--- config.mk ---
export PLATFORM = ihp-sg13g2
export DESIGN_NAME = dram_wb_arbiter_flat
export DESIGN_NICKNAME = d
export VERILOG_FILES = /design/src/rtl/dram_wb_arbiter_if.sv /design/src/rtl/dram_wb_arbiter.sv /design/src/flat_wrapper.sv
export SDC_FILE = /design/constraint.sdc
export NUM_CORES = 1
export LEC_CHECK = 0
export BUFFER_PORTS_ARGS = -buffer_cell sg13g2_buf_2
export CAP_MARGIN = 5
export CORE_AREA = 35 35 569 572
export CTS_CLUSTER_DIAMETER = 200
export DETAILED_ROUTE_END_ITERATION = 8
export DIE_AREA = 0 0 604 607
export GPL_TIMING_DRIVEN = 0
export SLEW_MARGIN = 15
export SYNTH_ARGS = -nofsm -noshare
export SYNTH_HDL_FRONTEND = slang
export SYNTH_SLANG_ARGS = --single-unit
--- constraint.sdc ---
create_clock -name user_clk -period 0.95 [get_ports user_clk]
set_input_delay 0.19 -clock user_clk [delete_from_list [all_inputs] [get_ports user_clk]]
set_output_delay 0.19 -clock user_clk [all_outputs]
set_load 0.02 [all_outputs]
--- src/rtl/dram_wb_arbiter_if.sv ---
// Wishbone classic bundle between NUM_MASTERS requesters and the shared LiteDRAM user port.
// slave is the arbiter's view; master is the requesters-plus-DRAM-port environment.
interface dram_wb_arbiter_if #(
  parameter int NUM_MASTERS = 3,
  parameter int ADR_W       = 25,
  parameter int DAT_W       = 256
);
  logic [NUM_MASTERS-1:0]         m_cyc;
  logic [NUM_MASTERS-1:0]         m_stb;
  logic [NUM_MASTERS-1:0]         m_we;
  logic [NUM_MASTERS*ADR_W-1:0]   m_adr;
  logic [NUM_MASTERS*DAT_W-1:0]   m_dat_w;
  logic [NUM_MASTERS*DAT_W/8-1:0] m_sel;
  logic [NUM_MASTERS-1:0]         m_ack;
  logic [NUM_MASTERS-1:0]         m_err;
  logic [DAT_W-1:0]               m_dat_r;

  logic                           s_cyc;
  logic                           s_stb;
  logic                           s_we;
  logic [ADR_W-1:0]               s_adr;
  logic [DAT_W-1:0]               s_dat_w;
  logic [DAT_W/8-1:0]             s_sel;
  logic                           s_ack;
  logic                           s_err;
  logic [DAT_W-1:0]               s_dat_r;

  modport slave (
    input  m_cyc, m_stb, m_we, m_adr, m_dat_w, m_sel,
    output m_ack, m_err, m_dat_r,
    output s_cyc, s_stb, s_we, s_adr, s_dat_w, s_sel,
    input  s_ack, s_err, s_dat_r
  );

  modport master (
    output m_cyc, m_stb, m_we, m_adr, m_dat_w, m_sel,
    input  m_ack, m_err, m_dat_r,
    input  s_cyc, s_stb, s_we, s_adr, s_dat_w, s_sel,
    output s_ack, s_err, s_dat_r
  );
endinterface

--- src/rtl/dram_wb_arbiter.sv ---
// Round-robin Wishbone arbiter onto the LiteDRAM user port; grant 1 cycle after request, held for the whole cyc, 1-cycle bubble between owners.
// Optional stb-without-ack watchdog (err pulse, sticky timeout, DRAIN state) under `DRAM_WB_ARB_TIMEOUT_EN.
module dram_wb_arbiter #(
  parameter int NUM_MASTERS    = 3,
  parameter int ADR_W          = 25,
  parameter int DAT_W          = 256,
  parameter int TIMEOUT_CYCLES = 4096
) (
  input  logic                   user_clk,
  input  logic                   user_rst,
  dram_wb_arbiter_if.slave       bus,
  output logic [NUM_MASTERS-1:0] grant,
  output logic                   busy,
  output logic                   timeout
);
  localparam int IDX_W = $clog2(NUM_MASTERS);
  localparam int SEL_W = DAT_W / 8;
  localparam logic [IDX_W-1:0] LAST_RST = IDX_W'(NUM_MASTERS - 1);

  if (NUM_MASTERS < 2 || NUM_MASTERS > 8 || TIMEOUT_CYCLES < 2) begin : g_param_check
    $error("dram_wb_arbiter: parameter out of range");
  end

`ifdef DRAM_WB_ARB_TIMEOUT_EN
  typedef enum logic [1:0] {ST_IDLE, ST_GRANT, ST_DRAIN} state_t;
  localparam int CNT_W = $clog2(TIMEOUT_CYCLES) + 1;
  logic [CNT_W-1:0] cnt_d, cnt_q;
  logic             timeout_d, timeout_q;
`else
  typedef enum logic [1:0] {ST_IDLE, ST_GRANT} state_t;
`endif

  state_t                 state_d, state_q;
  logic [NUM_MASTERS-1:0] grant_d, grant_q;
  logic [IDX_W-1:0]       last_d, last_q;

  logic [NUM_MASTERS-1:0] req;
  logic                   pick_found;
  logic [IDX_W-1:0]       pick_idx;
  logic                   owner_cyc;
  logic                   owner_stb;

  assign req       = bus.m_cyc & bus.m_stb;
  // While a grant is held, last_q is the owner's index.
  assign owner_cyc = bus.m_cyc[last_q];
  assign owner_stb = bus.m_stb[last_q];

  always_comb begin
    int j;
    j          = 0;
    pick_found = 1'b0;
    pick_idx   = last_q;
    for (int k = 1; k <= NUM_MASTERS; k++) begin
      j = (int'(last_q) + k) % NUM_MASTERS;
      if (!pick_found && req[IDX_W'(j)]) begin
        pick_found = 1'b1;
        pick_idx   = IDX_W'(j);
      end
    end
  end

  always_comb begin
    state_d     = state_q;
    grant_d     = grant_q;
    last_d      = last_q;
    bus.s_cyc   = 1'b0;
    bus.s_stb   = 1'b0;
    bus.s_we    = 1'b0;
    bus.s_adr   = '0;
    bus.s_dat_w = '0;
    bus.s_sel   = '0;
    bus.m_ack   = '0;
    bus.m_err   = '0;
`ifdef DRAM_WB_ARB_TIMEOUT_EN
    cnt_d       = cnt_q;
    timeout_d   = timeout_q;
`endif
    case (state_q)
      ST_IDLE: begin
        if (pick_found) begin
          state_d = ST_GRANT;
          grant_d = NUM_MASTERS'(1) << pick_idx;
          last_d  = pick_idx;
`ifdef DRAM_WB_ARB_TIMEOUT_EN
          cnt_d   = '0;
`endif
        end
      end
      ST_GRANT: begin
        bus.s_cyc   = owner_cyc;
        bus.s_stb   = owner_stb;
        bus.s_we    = bus.m_we[last_q];
        bus.s_adr   = bus.m_adr[int'(last_q)*ADR_W +: ADR_W];
        bus.s_dat_w = bus.m_dat_w[int'(last_q)*DAT_W +: DAT_W];
        bus.s_sel   = bus.m_sel[int'(last_q)*SEL_W +: SEL_W];
        bus.m_ack   = grant_q & {NUM_MASTERS{bus.s_ack}};
        bus.m_err   = grant_q & {NUM_MASTERS{bus.s_err}};
        if (!owner_cyc) begin
          state_d = ST_IDLE;
          grant_d = '0;
        end
`ifdef DRAM_WB_ARB_TIMEOUT_EN
        else if (bus.s_ack || bus.s_err) begin
          cnt_d = '0;
        end else if (owner_stb) begin
          if (cnt_q == CNT_W'(TIMEOUT_CYCLES - 1)) begin
            bus.m_err = grant_q;
            timeout_d = 1'b1;
            state_d   = ST_DRAIN;
          end else begin
            cnt_d = cnt_q + 1'b1;
          end
        end
`endif
      end
`ifdef DRAM_WB_ARB_TIMEOUT_EN
      // Port is fenced off; any straggling ack from the DRAM side is swallowed.
      ST_DRAIN: begin
        if (!owner_cyc) begin
          state_d = ST_IDLE;
          grant_d = '0;
        end
      end
`endif
      default: begin
        state_d = ST_IDLE;
        grant_d = '0;
      end
    endcase
  end

  always_ff @(posedge user_clk or posedge user_rst) begin
    if (user_rst) begin
      state_q <= ST_IDLE;
      grant_q <= '0;
      last_q  <= LAST_RST;
    end else begin
      state_q <= state_d;
      grant_q <= grant_d;
      last_q  <= last_d;
    end
  end

`ifdef DRAM_WB_ARB_TIMEOUT_EN
  always_ff @(posedge user_clk or posedge user_rst) begin
    if (user_rst) begin
      cnt_q     <= '0;
      timeout_q <= 1'b0;
    end else begin
      cnt_q     <= cnt_d;
      timeout_q <= timeout_d;
    end
  end
  assign timeout = timeout_q;
`else
  assign timeout = 1'b0;
`endif

  assign bus.m_dat_r = bus.s_dat_r;
  assign grant       = grant_q;
  assign busy        = |grant_q;
endmodule
--- src/flat_wrapper.sv ---
// flat-port wrapper written by rule: the top's interface ports become plain ports
module dram_wb_arbiter_flat 
#(
  parameter int NUM_MASTERS    = 3,
  parameter int ADR_W          = 25,
  parameter int DAT_W          = 256,
  parameter int TIMEOUT_CYCLES = 4096
)
  (user_clk, user_rst, grant, busy, timeout, bus_m_cyc, bus_m_stb, bus_m_we, bus_m_adr, bus_m_dat_w, bus_m_sel, bus_m_ack, bus_m_err, bus_m_dat_r, bus_s_cyc, bus_s_stb, bus_s_we, bus_s_adr, bus_s_dat_w, bus_s_sel, bus_s_ack, bus_s_err, bus_s_dat_r);
  dram_wb_arbiter_if #(.NUM_MASTERS(NUM_MASTERS), .ADR_W(ADR_W), .DAT_W(DAT_W)) bus_i ();
  input  logic user_clk;
  input  logic user_rst;
  output logic [NUM_MASTERS-1:0] grant;
  output logic busy;
  output logic timeout;
  input wire logic [$bits(bus_i.m_cyc)-1:0] bus_m_cyc;
  input wire logic [$bits(bus_i.m_stb)-1:0] bus_m_stb;
  input wire logic [$bits(bus_i.m_we)-1:0] bus_m_we;
  input wire logic [$bits(bus_i.m_adr)-1:0] bus_m_adr;
  input wire logic [$bits(bus_i.m_dat_w)-1:0] bus_m_dat_w;
  input wire logic [$bits(bus_i.m_sel)-1:0] bus_m_sel;
  output wire logic [$bits(bus_i.m_ack)-1:0] bus_m_ack;
  output wire logic [$bits(bus_i.m_err)-1:0] bus_m_err;
  output wire logic [$bits(bus_i.m_dat_r)-1:0] bus_m_dat_r;
  output wire logic [$bits(bus_i.s_cyc)-1:0] bus_s_cyc;
  output wire logic [$bits(bus_i.s_stb)-1:0] bus_s_stb;
  output wire logic [$bits(bus_i.s_we)-1:0] bus_s_we;
  output wire logic [$bits(bus_i.s_adr)-1:0] bus_s_adr;
  output wire logic [$bits(bus_i.s_dat_w)-1:0] bus_s_dat_w;
  output wire logic [$bits(bus_i.s_sel)-1:0] bus_s_sel;
  input wire logic [$bits(bus_i.s_ack)-1:0] bus_s_ack;
  input wire logic [$bits(bus_i.s_err)-1:0] bus_s_err;
  input wire logic [$bits(bus_i.s_dat_r)-1:0] bus_s_dat_r;
  assign bus_i.m_cyc = bus_m_cyc;
  assign bus_i.m_stb = bus_m_stb;
  assign bus_i.m_we = bus_m_we;
  assign bus_i.m_adr = bus_m_adr;
  assign bus_i.m_dat_w = bus_m_dat_w;
  assign bus_i.m_sel = bus_m_sel;
  assign bus_m_ack = bus_i.m_ack;
  assign bus_m_err = bus_i.m_err;
  assign bus_m_dat_r = bus_i.m_dat_r;
  assign bus_s_cyc = bus_i.s_cyc;
  assign bus_s_stb = bus_i.s_stb;
  assign bus_s_we = bus_i.s_we;
  assign bus_s_adr = bus_i.s_adr;
  assign bus_s_dat_w = bus_i.s_dat_w;
  assign bus_s_sel = bus_i.s_sel;
  assign bus_i.s_ack = bus_s_ack;
  assign bus_i.s_err = bus_s_err;
  assign bus_i.s_dat_r = bus_s_dat_r;
  dram_wb_arbiter #(.NUM_MASTERS(NUM_MASTERS), .ADR_W(ADR_W), .DAT_W(DAT_W), .TIMEOUT_CYCLES(TIMEOUT_CYCLES)) u_core (.user_clk(user_clk), .user_rst(user_rst), .bus(bus_i), .grant(grant), .busy(busy), .timeout(timeout));
endmodule
# Yosys cells after proc, flatten, opt, wreduce, memory -nomap -nowiden
# Cells that the tools add are included.
[op_classes]
reduce_logical = 8
muxes = 35
div = 3
n_addsub = 3
order_cmp = 4
mul = 1
eq_ne = 3
bitwise = 3
shift = 4
[ops]
columns = ["op", "count"]
rows = [
  ["768-bit by 11-bit variable part select with 256-bit output", 1],
  ["256-bit two-way mux", 1],
  ["32-bit by 3-bit remainder unit with 32-bit output, second input constant", 3],
  ["96-bit by 8-bit variable part select with 32-bit output", 1],
  ["75-bit by 32-bit variable part select with 25-bit output", 1],
  ["32-bit two-way mux", 1],
  ["25-bit two-way mux", 1],
  ["1-bit two-way mux", 15],
  ["1-bit binary-select mux with 2-bit select", 6],
  ["2-bit by 4-bit less-than comparator with 1-bit output, second input constant", 3],
  ["3-bit two-way mux", 4],
  ["2-bit two-way mux", 5],
  ["3-bit bitwise AND", 3],
  ["2-bit by 5-bit multiplier with 7-bit output, second input constant", 1],
  ["2-bit by 2-bit adder with 3-bit output, second input constant", 2],
  ["3-bit case mux with 2 select lines", 1],
  ["2-bit case mux with 2 select lines", 1],
  ["2-bit AND reduction", 2],
  ["2-bit by 1-bit adder with 3-bit output, second input constant", 1],
  ["2-bit by 3-bit less-than comparator with 1-bit output, second input constant", 1],
  ["3-bit OR reduction", 1],
  ["1-bit by 2-bit left shift with 3-bit output, first input constant", 1],
  ["2-bit by 1-bit == test with 1-bit output, second input constant", 1],
  ["1-bit logical AND", 2],
  ["4 further kinds", 5],
]
[word_totals]
regBits = 7
word_cells = 67
output_inout_bits = 583
in_bits = 1208

# Depth between registers and ports, before layout
# Gate-level depths: netlist of the first run.
[logic_depth]
word_depth = 15
ltp_mapped = 8
ltp_nobuf = 4

# Worst setup path before layout of the first run
# Ideal clock, no wire load.
[synth_timing]
path_type = "flip-flop to output port"
startpoint = "register u_core.last_q[1]"
endpoint = "output bus_s_dat_w[246]"
t_arrival_ns = 0.902
required_ns = 0.760
n_path_buf = 5
slack_ns = -0.142
stages_incl_launch_ff = 9
path_cell_list = "dfrbpq_1 buf_8 and2_1 buf_2 buf_8 buf_8 buf_2 a22oi_1 nor2_1"
[synth_between]
elab_chain_cells = 2
[synth_rtl]
columns = ["element", "line", "rtl"]
rows = [
  ["start, declared", "dram_wb_arbiter.sv:35", "logic [IDX_W-1:0] last_d, last_q;"],
  ["start signal, assigned", "dram_wb_arbiter.sv:140", "last_q <= last_d;"],
  ["768-bit by 11-bit variable part select with 256-bit output", "dram_wb_arbiter.sv:94", "bus.s_dat_w = bus.m_dat_w[int'(last_q)*DAT_W +: DAT_W];"],
  ["256-bit two-way mux", "dram_wb_arbiter.sv:78", "case (state_q)"],
  ["end, declared", "flat_wrapper.sv:29", "output wire logic [$bits(bus_i.s_dat_w)-1:0] bus_s_dat_w;"],
]
# Every way passes these cells.

# Worst setup path after layout of the first run
[layout_timing]
startpoint = "register u_core.last_q[1]"
endpoint = "output bus_s_dat_w[250]"
# The elaborated chain is that of the path after synthesis.

==> flow_summary.json, run 1 <==
{
  "run_status": "complete, but fails checks",
  "violations": "fanout limit, setup timing",
  "numCtsBuffers": 3,
  "r2r_cells": 13,
  "worstReg2RegStart": "u_core.last_q[1]$_DFFE_PP1P_",
  "worst-path-stages": 12,
  "synth.distinct_cells": 21,
  "clock_skew_ps": 0.0308,
  "yosys.area.top_type": "mux2_1",
  "crit_arrival_ps": 1560,
  "hold_viol_final": 0,
  "powerDensity_nw_per_um2": 1360,
  "clockRootBuffer": "buf_16",
  "grt_util_all_layers": 0.107,
  "seqPwrFrac": 0.011,
  "clock_sink_count": 6,
  "drive_above_1_share": 0.670,
  "cp_slowest_cell": "a22oi_1",
  "grt_max_degree": 9,
  "grt_busiest_layer": "Metal2",
  "drtPass1Iterations": 5,
  "clk_latency_ps": 120,
  "worstSetupEndpoint": "bus_s_dat_w[250]",
  "fin_crit_ps": 1750,
  "postSynthCellCount": 1394,
  "fanout_violations": 1,
  "grt_overflow": 0,
  "hpwl_microns": 307000,
  "report.final.setup_viol": 324,
  "path_class": "register to output pin",
  "yosysSeqAreaShare": 0.0193,
  "syn_nets": 2602,
  "core_region_area_sq_um": 284000,
  "setup_tns_ps": -185880,
  "worstPathRequired_ps": 760,
  "layout_setup_ws_ps": -797,
  "synth_common_cells": "a22oi_1 (318), mux2_1 (318), nor2_1 (316)",
  "grt_use_metal4": 0.0141,
  "grt_pass1_vias": 19200,
  "rsz0062_at_grt": "true",
  "gp_congestion": 0.704,
  "drc": 0,
  "grt_pass1_wl_microns": 361000,
  "clkPwrFrac": 0.010,
  "stdcell_area_sq_um": 40100,
  "antenna_found_initial": 126,
  "post_drt_wl_per_cell_microns": 101,
  "die_area_sq_um": 367000,
  "viasPerCell": 6.26,
  "drv_slew": 0,
  "worstPathMaxFanout": 6,
  "placed_area_sq_um": 31400,
  "stdcell_count": 3173,
  "p_leak_nw": 15700,
  "place.port_buffers": 1533,
  "switching_power_mw": 27.7,
  "critical_path.max_stage_delay_ps": 340,
  "cts_tree": "built",
  "cap_violations": 0,
  "nets": 4362,
  "critPathCaptureType": "output pin",
  "cts_buffer_depth": 2,
  "ir_drop_v": 0.0386,
  "h-tree-depth": 1,
  "ant_nets": 0,
  "n_tap_cell": 0,
  "worst-path-buf-inv": 9,
  "synth_ff_type": "dfrbpq_1",
  "initial_core_util": 0.0537,
  "clkTransAtPathRegs_ps": 20,
  "die_h_microns": 607,
  "ys_seq_elements": 6,
  "whs_ps": 388,
  "netlist_area_sq_um": 15300,
  "synth_top_area_frac": 0.378,
  "crit_family": "buffers and inverters",
  "yosysWarnings": 1,
  "worstPathCellList": "buf_8, and2_2, buf_8, buf_16, buf_16, buf_16, buf_16, buf_16, buf_1, a22oi_1, nor2_2, buf_4",
  "r2r_end": "u_core.state_q[0]$_DFFE_PP0P_",
  "row_count": 141,
  "area_growth_pct": 163,
  "path_common_cell": "buf_16",
  "worst_pin_slew_ps": 434,
  "num_vias": 19900,
  "critical_path.startpoint": "u_core.last_q[1]$_DFFE_PP1P_",
  "slew_headroom": 0.827,
  "dp_cells": 3067,
  "io_pins": 1791,
  "avgSynthCellArea_sq_um": 11.0,
  "synth_area_leaders": "mux2_1 (38%), a22oi_1 (23%), nor2_1 (15%)",
  "worst_hold_path_type": "input pin to async pin",
  "critPathLaunchType": "register",
  "use_metal3": 0.173,
  "switching_share": 0.507,
  "max_freq_mhz": 572,
  "holdBufCountCts": 0,
  "combPwrFrac": 0.978,
  "drt_iter0_drc": 2192,
  "postRouteWirelength_microns": 321000,
  "die_w_microns": 604,
  "period_share": 1.84,
  "p_int_mw": 26.9,
  "metal2_usage": 0.240,
  "r2r_setup_slack_ps": -440
}
==> layout make-up <==
type / count / area [sq um]
timing repair buffer: 1761 / 22000
antenna: 21 / 114
multi-input combinational: 982 / 12900
sequential: 6 / 296
tie: 1 / 7.26
fill: 21100 / 244000
inverter: 5 / 32.7
clock buffer: 3 / 136
buffer: 394 / 4710
==> sequential cells by signal, summed over array words and instances (netlist names) <==
| signal | flops |
|---|---|
| u_core.last_q | 2 |
| u_core.grant | 3 |
| u_core.state_q | 1 |
==> cell families (layout without fill, tap and decap cells) <==
logic type	after synthesis	count (layout)	share of synthesized area
and+or+nand+nor	339	339	0.165
other	1	22	0.000476
muxes	318	318	0.378
DFF	6	6	0.0193
buffers and inverters	405	2163	0.206
AOI/OAI and AO/OA	325	325	0.231
==> power groups by stage <==
stage | registers [mW] | clock network [mW] | logic (mW)
after floorplan | 0.595 | 0 | 18.4
after global placement | 0.612 | 0 | 37.1
after detailed placement | 0.610 | 0 | 38.7
after CTS | 0.611 | 0.555 | 49.0
after global routing | 0.624 | 0.561 | 56.1
final | 0.614 | 0.566 | 53.4
==> worst min-delay path by stage <==
stage | from | to | slack (ps) | depth (start not counted)
floorplan | u_core.last_q[0]$_DFFE_PP0P_ | u_core.last_q[0]$_DFFE_PP0P_ | 330 | 1
global placement | u_core.grant[0]$_DFFE_PP0P_ | u_core.grant[0]$_DFFE_PP0P_ | 360 | 2
detailed placement | u_core.grant[0]$_DFFE_PP0P_ | u_core.grant[0]$_DFFE_PP0P_ | 370 | 2
CTS | user_rst | u_core.last_q[0]$_DFFE_PP0P_ | 380 | 2
global route | user_rst | u_core.last_q[0]$_DFFE_PP0P_ | 400 | 2
finish | user_rst | u_core.last_q[0]$_DFFE_PP0P_ | 390 | 2
==> metal layers <==
layer | part of all wire | up-vias | routed length (microns)
Metal2 | 0.49 | 9873 | 157000
Metal3 | 0.45 | 1415 | 144000
Metal4 | 0.052 | 242 | 16600
Metal1 | - | 8336 | -
Metal5 | 0.013 | - | 4050
==> what timing repair did <==
action,4_1_cts,5_1_grt
setup endpoints to repair,325,326
gates resized for setup,689,357
setup buffers,57,42
pin swaps,158,214
==> placed cells by master (no fill, tap or decap), drive strengths merged, types with 2 or more instances in the layout <==
master / count
o21ai: 4
dfrbpq: 6
nand2: 5
buf: 2158
antennanp: 21
inv: 5
nand3b: 2
and2: 11
a22oi: 318
mux2: 318
nor2: 316
==> stage by stage <==
step / util / setup WS (ps) / power (mW)
floorplan: - / -123 / 19.0
global placement: 0.107 / -1200 / 37.7
detailed placement: 0.110 / -1890 / 39.3
CTS: 0.131 / -845 / 50.1
global route: 0.141 / -890 / 57.3
finish: 0.141 / -797 / 54.6
Power figures use the tool's default switching activity.
==> run 2, diff against run 1 <==
--- a/config.mk
+++ b/config.mk
@@ -5,13 +5,14 @@
 export SDC_FILE = /design/constraint.sdc
 export NUM_CORES = 1
 export LEC_CHECK = 0
-export BUFFER_PORTS_ARGS = -buffer_cell sg13g2_buf_2
+export BUFFER_PORTS_ARGS = -buffer_cell sg13g2_buf_1
 export CAP_MARGIN = 5
 export CORE_AREA = 35 35 569 572
 export CTS_CLUSTER_DIAMETER = 200
 export DETAILED_ROUTE_END_ITERATION = 8
 export DIE_AREA = 0 0 604 607
 export GPL_TIMING_DRIVEN = 0
+export REMOVE_ABC_BUFFERS = 1
 export SLEW_MARGIN = 15
 export SYNTH_ARGS = -nofsm -noshare
 export SYNTH_HDL_FRONTEND = slang
==> flow_summary.json, run 2 (synthesis results as in run 1) <==
{
  "run_status": "complete, but fails checks",
  "violations": "setup timing",
  "layout_setup_ws_ps": -798,
  "drive_above_1_share": 0.316,
  "cap_violations": 0,
  "combPwrFrac": 0.976,
  "switching_power_mw": 26.6,
  "dp_cells": 2499,
  "die_h_microns": 607,
  "period_share": 1.84,
  "fanout_violations": 0,
  "wl_metal3_microns": 197000,
  "num_vias": 18500,
  "row_count": 141,
  "metal2_length_microns": 118000,
  "die_w_microns": 604,
  "h-tree-depth": 1,
  "area_growth_pct": 122,
  "grt_overflow": 0,
  "critPathLaunchType": "register",
  "fin_crit_ps": 1750,
  "worstPathMaxFanout": 5,
  "nets": 3805,
  "post_drt_wl_per_cell_microns": 144,
  "clock_sink_count": 6,
  "initial_core_util": 0.0537,
  "ir_drop_v": 0.0249,
  "ant_nets": 0,
  "crit_arrival_ps": 1560,
  "max_freq_mhz": 572,
  "final_common_cell": "buf_1",
  "powerDensity_nw_per_um2": 1540,
  "die_area_sq_um": 367000,
  "p_int_mw": 25.7,
  "cts_tree": "built",
  "num-fill-cells": 21200,
  "seqPwrFrac": 0.013,
  "hold_viol_final": 0,
  "path_class": "register to output pin",
  "hpwl_microns": 346000,
  "drt_iter0_drc": 2369,
  "clockRootBuffer": "buf_16",
  "clk_latency_ps": 120,
  "worstPathRequired_ps": 760,
  "grt_pass1_vias": 16900,
  "dr_wl_metal4_microns": 18500,
  "rsz0062_at_grt": "true",
  "drtPass1Iterations": 4,
  "switching_share": 0.509,
  "core_region_area_sq_um": 284000,
  "cts_buffer_depth": 2,
  "io_pins": 1791,
  "drc": 0,
  "final_cell_mix": "buf_1 (1029), a22oi_1 (318), mux2_1 (312)",
  "holdBufCountCts": 0,
  "clkTransAtPathRegs_ps": 20,
  "ff_latch_area_sq_um": 299,
  "antenna_found_initial": 192,
  "drv_slew": 0,
  "slew_headroom": 0.838,
  "worst_pin_slew_ps": 407,
  "gp_congestion": 0.702,
  "critPathCaptureType": "output pin",
  "clkPwrFrac": 0.011,
  "highest_layer": "Metal5",
  "worst_hold_path_type": "register to register",
  "multiInputGateArea_sq_um": 12700,
  "stdcell_count": 2605,
  "grt_max_degree": 9,
  "postRouteWirelength_microns": 376000,
  "clock_skew_ps": 0.415,
  "p_leak_nw": 16000,
  "setup_tns_ps": -203200,
  "grt_pass1_wl_microns": 414000,
  "grt_util_all_layers": 0.126,
  "numCtsBuffers": 3,
  "place.port_buffers": 1277,
  "report.final.setup_viol": 322,
  "viasPerCell": 7.11,
  "largest_reg_flops": 3,
  "n_tap_cell": 0
}
run 2: routing by layer:
metal / GRT usage / up-vias
Metal1: - / 7194
Metal3: 0.241 / 1719
Metal5: 0.0523 / -
Metal4: 0.0141 / 644
Metal2: 0.186 / 8954
run 2: power by group through the flow:
| stage | clock [mW] | combinational, mW | sequential [mW] |
|---|---|---|---|
| detailed placement | 0 | 33.2 | 0.698 |
| global route | 0.564 | 54.5 | 0.733 |
| floorplan | 0 | 6.50 | 0.698 |
| finish | 0.566 | 51.1 | 0.692 |
| global placement | 0 | 8.99 | 0.698 |
| CTS | 0.552 | 49.1 | 0.708 |
run 2: final cells by class:
cell class                 instances  share of cell area
timing repair buffer            1598               0.610
multi-input combinational        982               0.374
sequential                         6             0.00883
clock buffer                       3             0.00401
antenna                           10             0.00161
inverter                           5             0.00102
tie                                1            0.000214
run 2: what timing repair did:
action,CTS,global route
setup endpoints to repair,328,329
setup buffers,61,50
gates resized for setup,1447,229
pin swaps,171,151
run 2: final timing paths:
kind	slack (ps)	cells after the start	endpoint	from
max in group asynchronous	550	2	u_core.state_q[0]$_DFFE_PP0P_	user_rst
hold / removal	360	1	u_core.last_q[0]$_DFFE_PP0P_	u_core.last_q[0]$_DFFE_PP0P_
min in group asynchronous	380	2	u_core.last_q[1]$_DFFE_PP1P_	user_rst
hold reg to reg	360	1	u_core.last_q[0]$_DFFE_PP0P_	u_core.last_q[0]$_DFFE_PP0P_
setup / recovery	-800	12	bus_s_dat_w[182]	u_core.last_q[1]$_DFFE_PP1P_
setup reg to reg	-580	12	u_core.grant[1]$_DFFE_PP0P_	u_core.last_q[1]$_DFFE_PP1P_
run 2: metrics by stage:
step | power (mW) | util | hold WS [ps] | setup slack, ps | cell area, sq um
after global routing | 55.8 | 0.119 | 375 | -873 | 33900
after floorplan | 7.20 | - | 327 | -8200 | 12100
final | 52.3 | 0.119 | 360 | -798 | 33900
after global placement | 9.69 | 0.0753 | 353 | -14050 | 21400
after CTS | 50.4 | 0.113 | 380 | -847 | 32200
after detailed placement | 33.9 | 0.0811 | 362 | -2860 | 23100
run 2: critical path, cell delays in order, from the launching register on:
cell and delay [ps]:
dfrbpq_2 200, buf_16 80, buf_16 70, buf_16 70, and2_2 150, buf_16 120, buf_16 80, buf_16 70
buf_16 70, buf_16 70, a22oi_1 240, nor2_1 90, buf_2 120
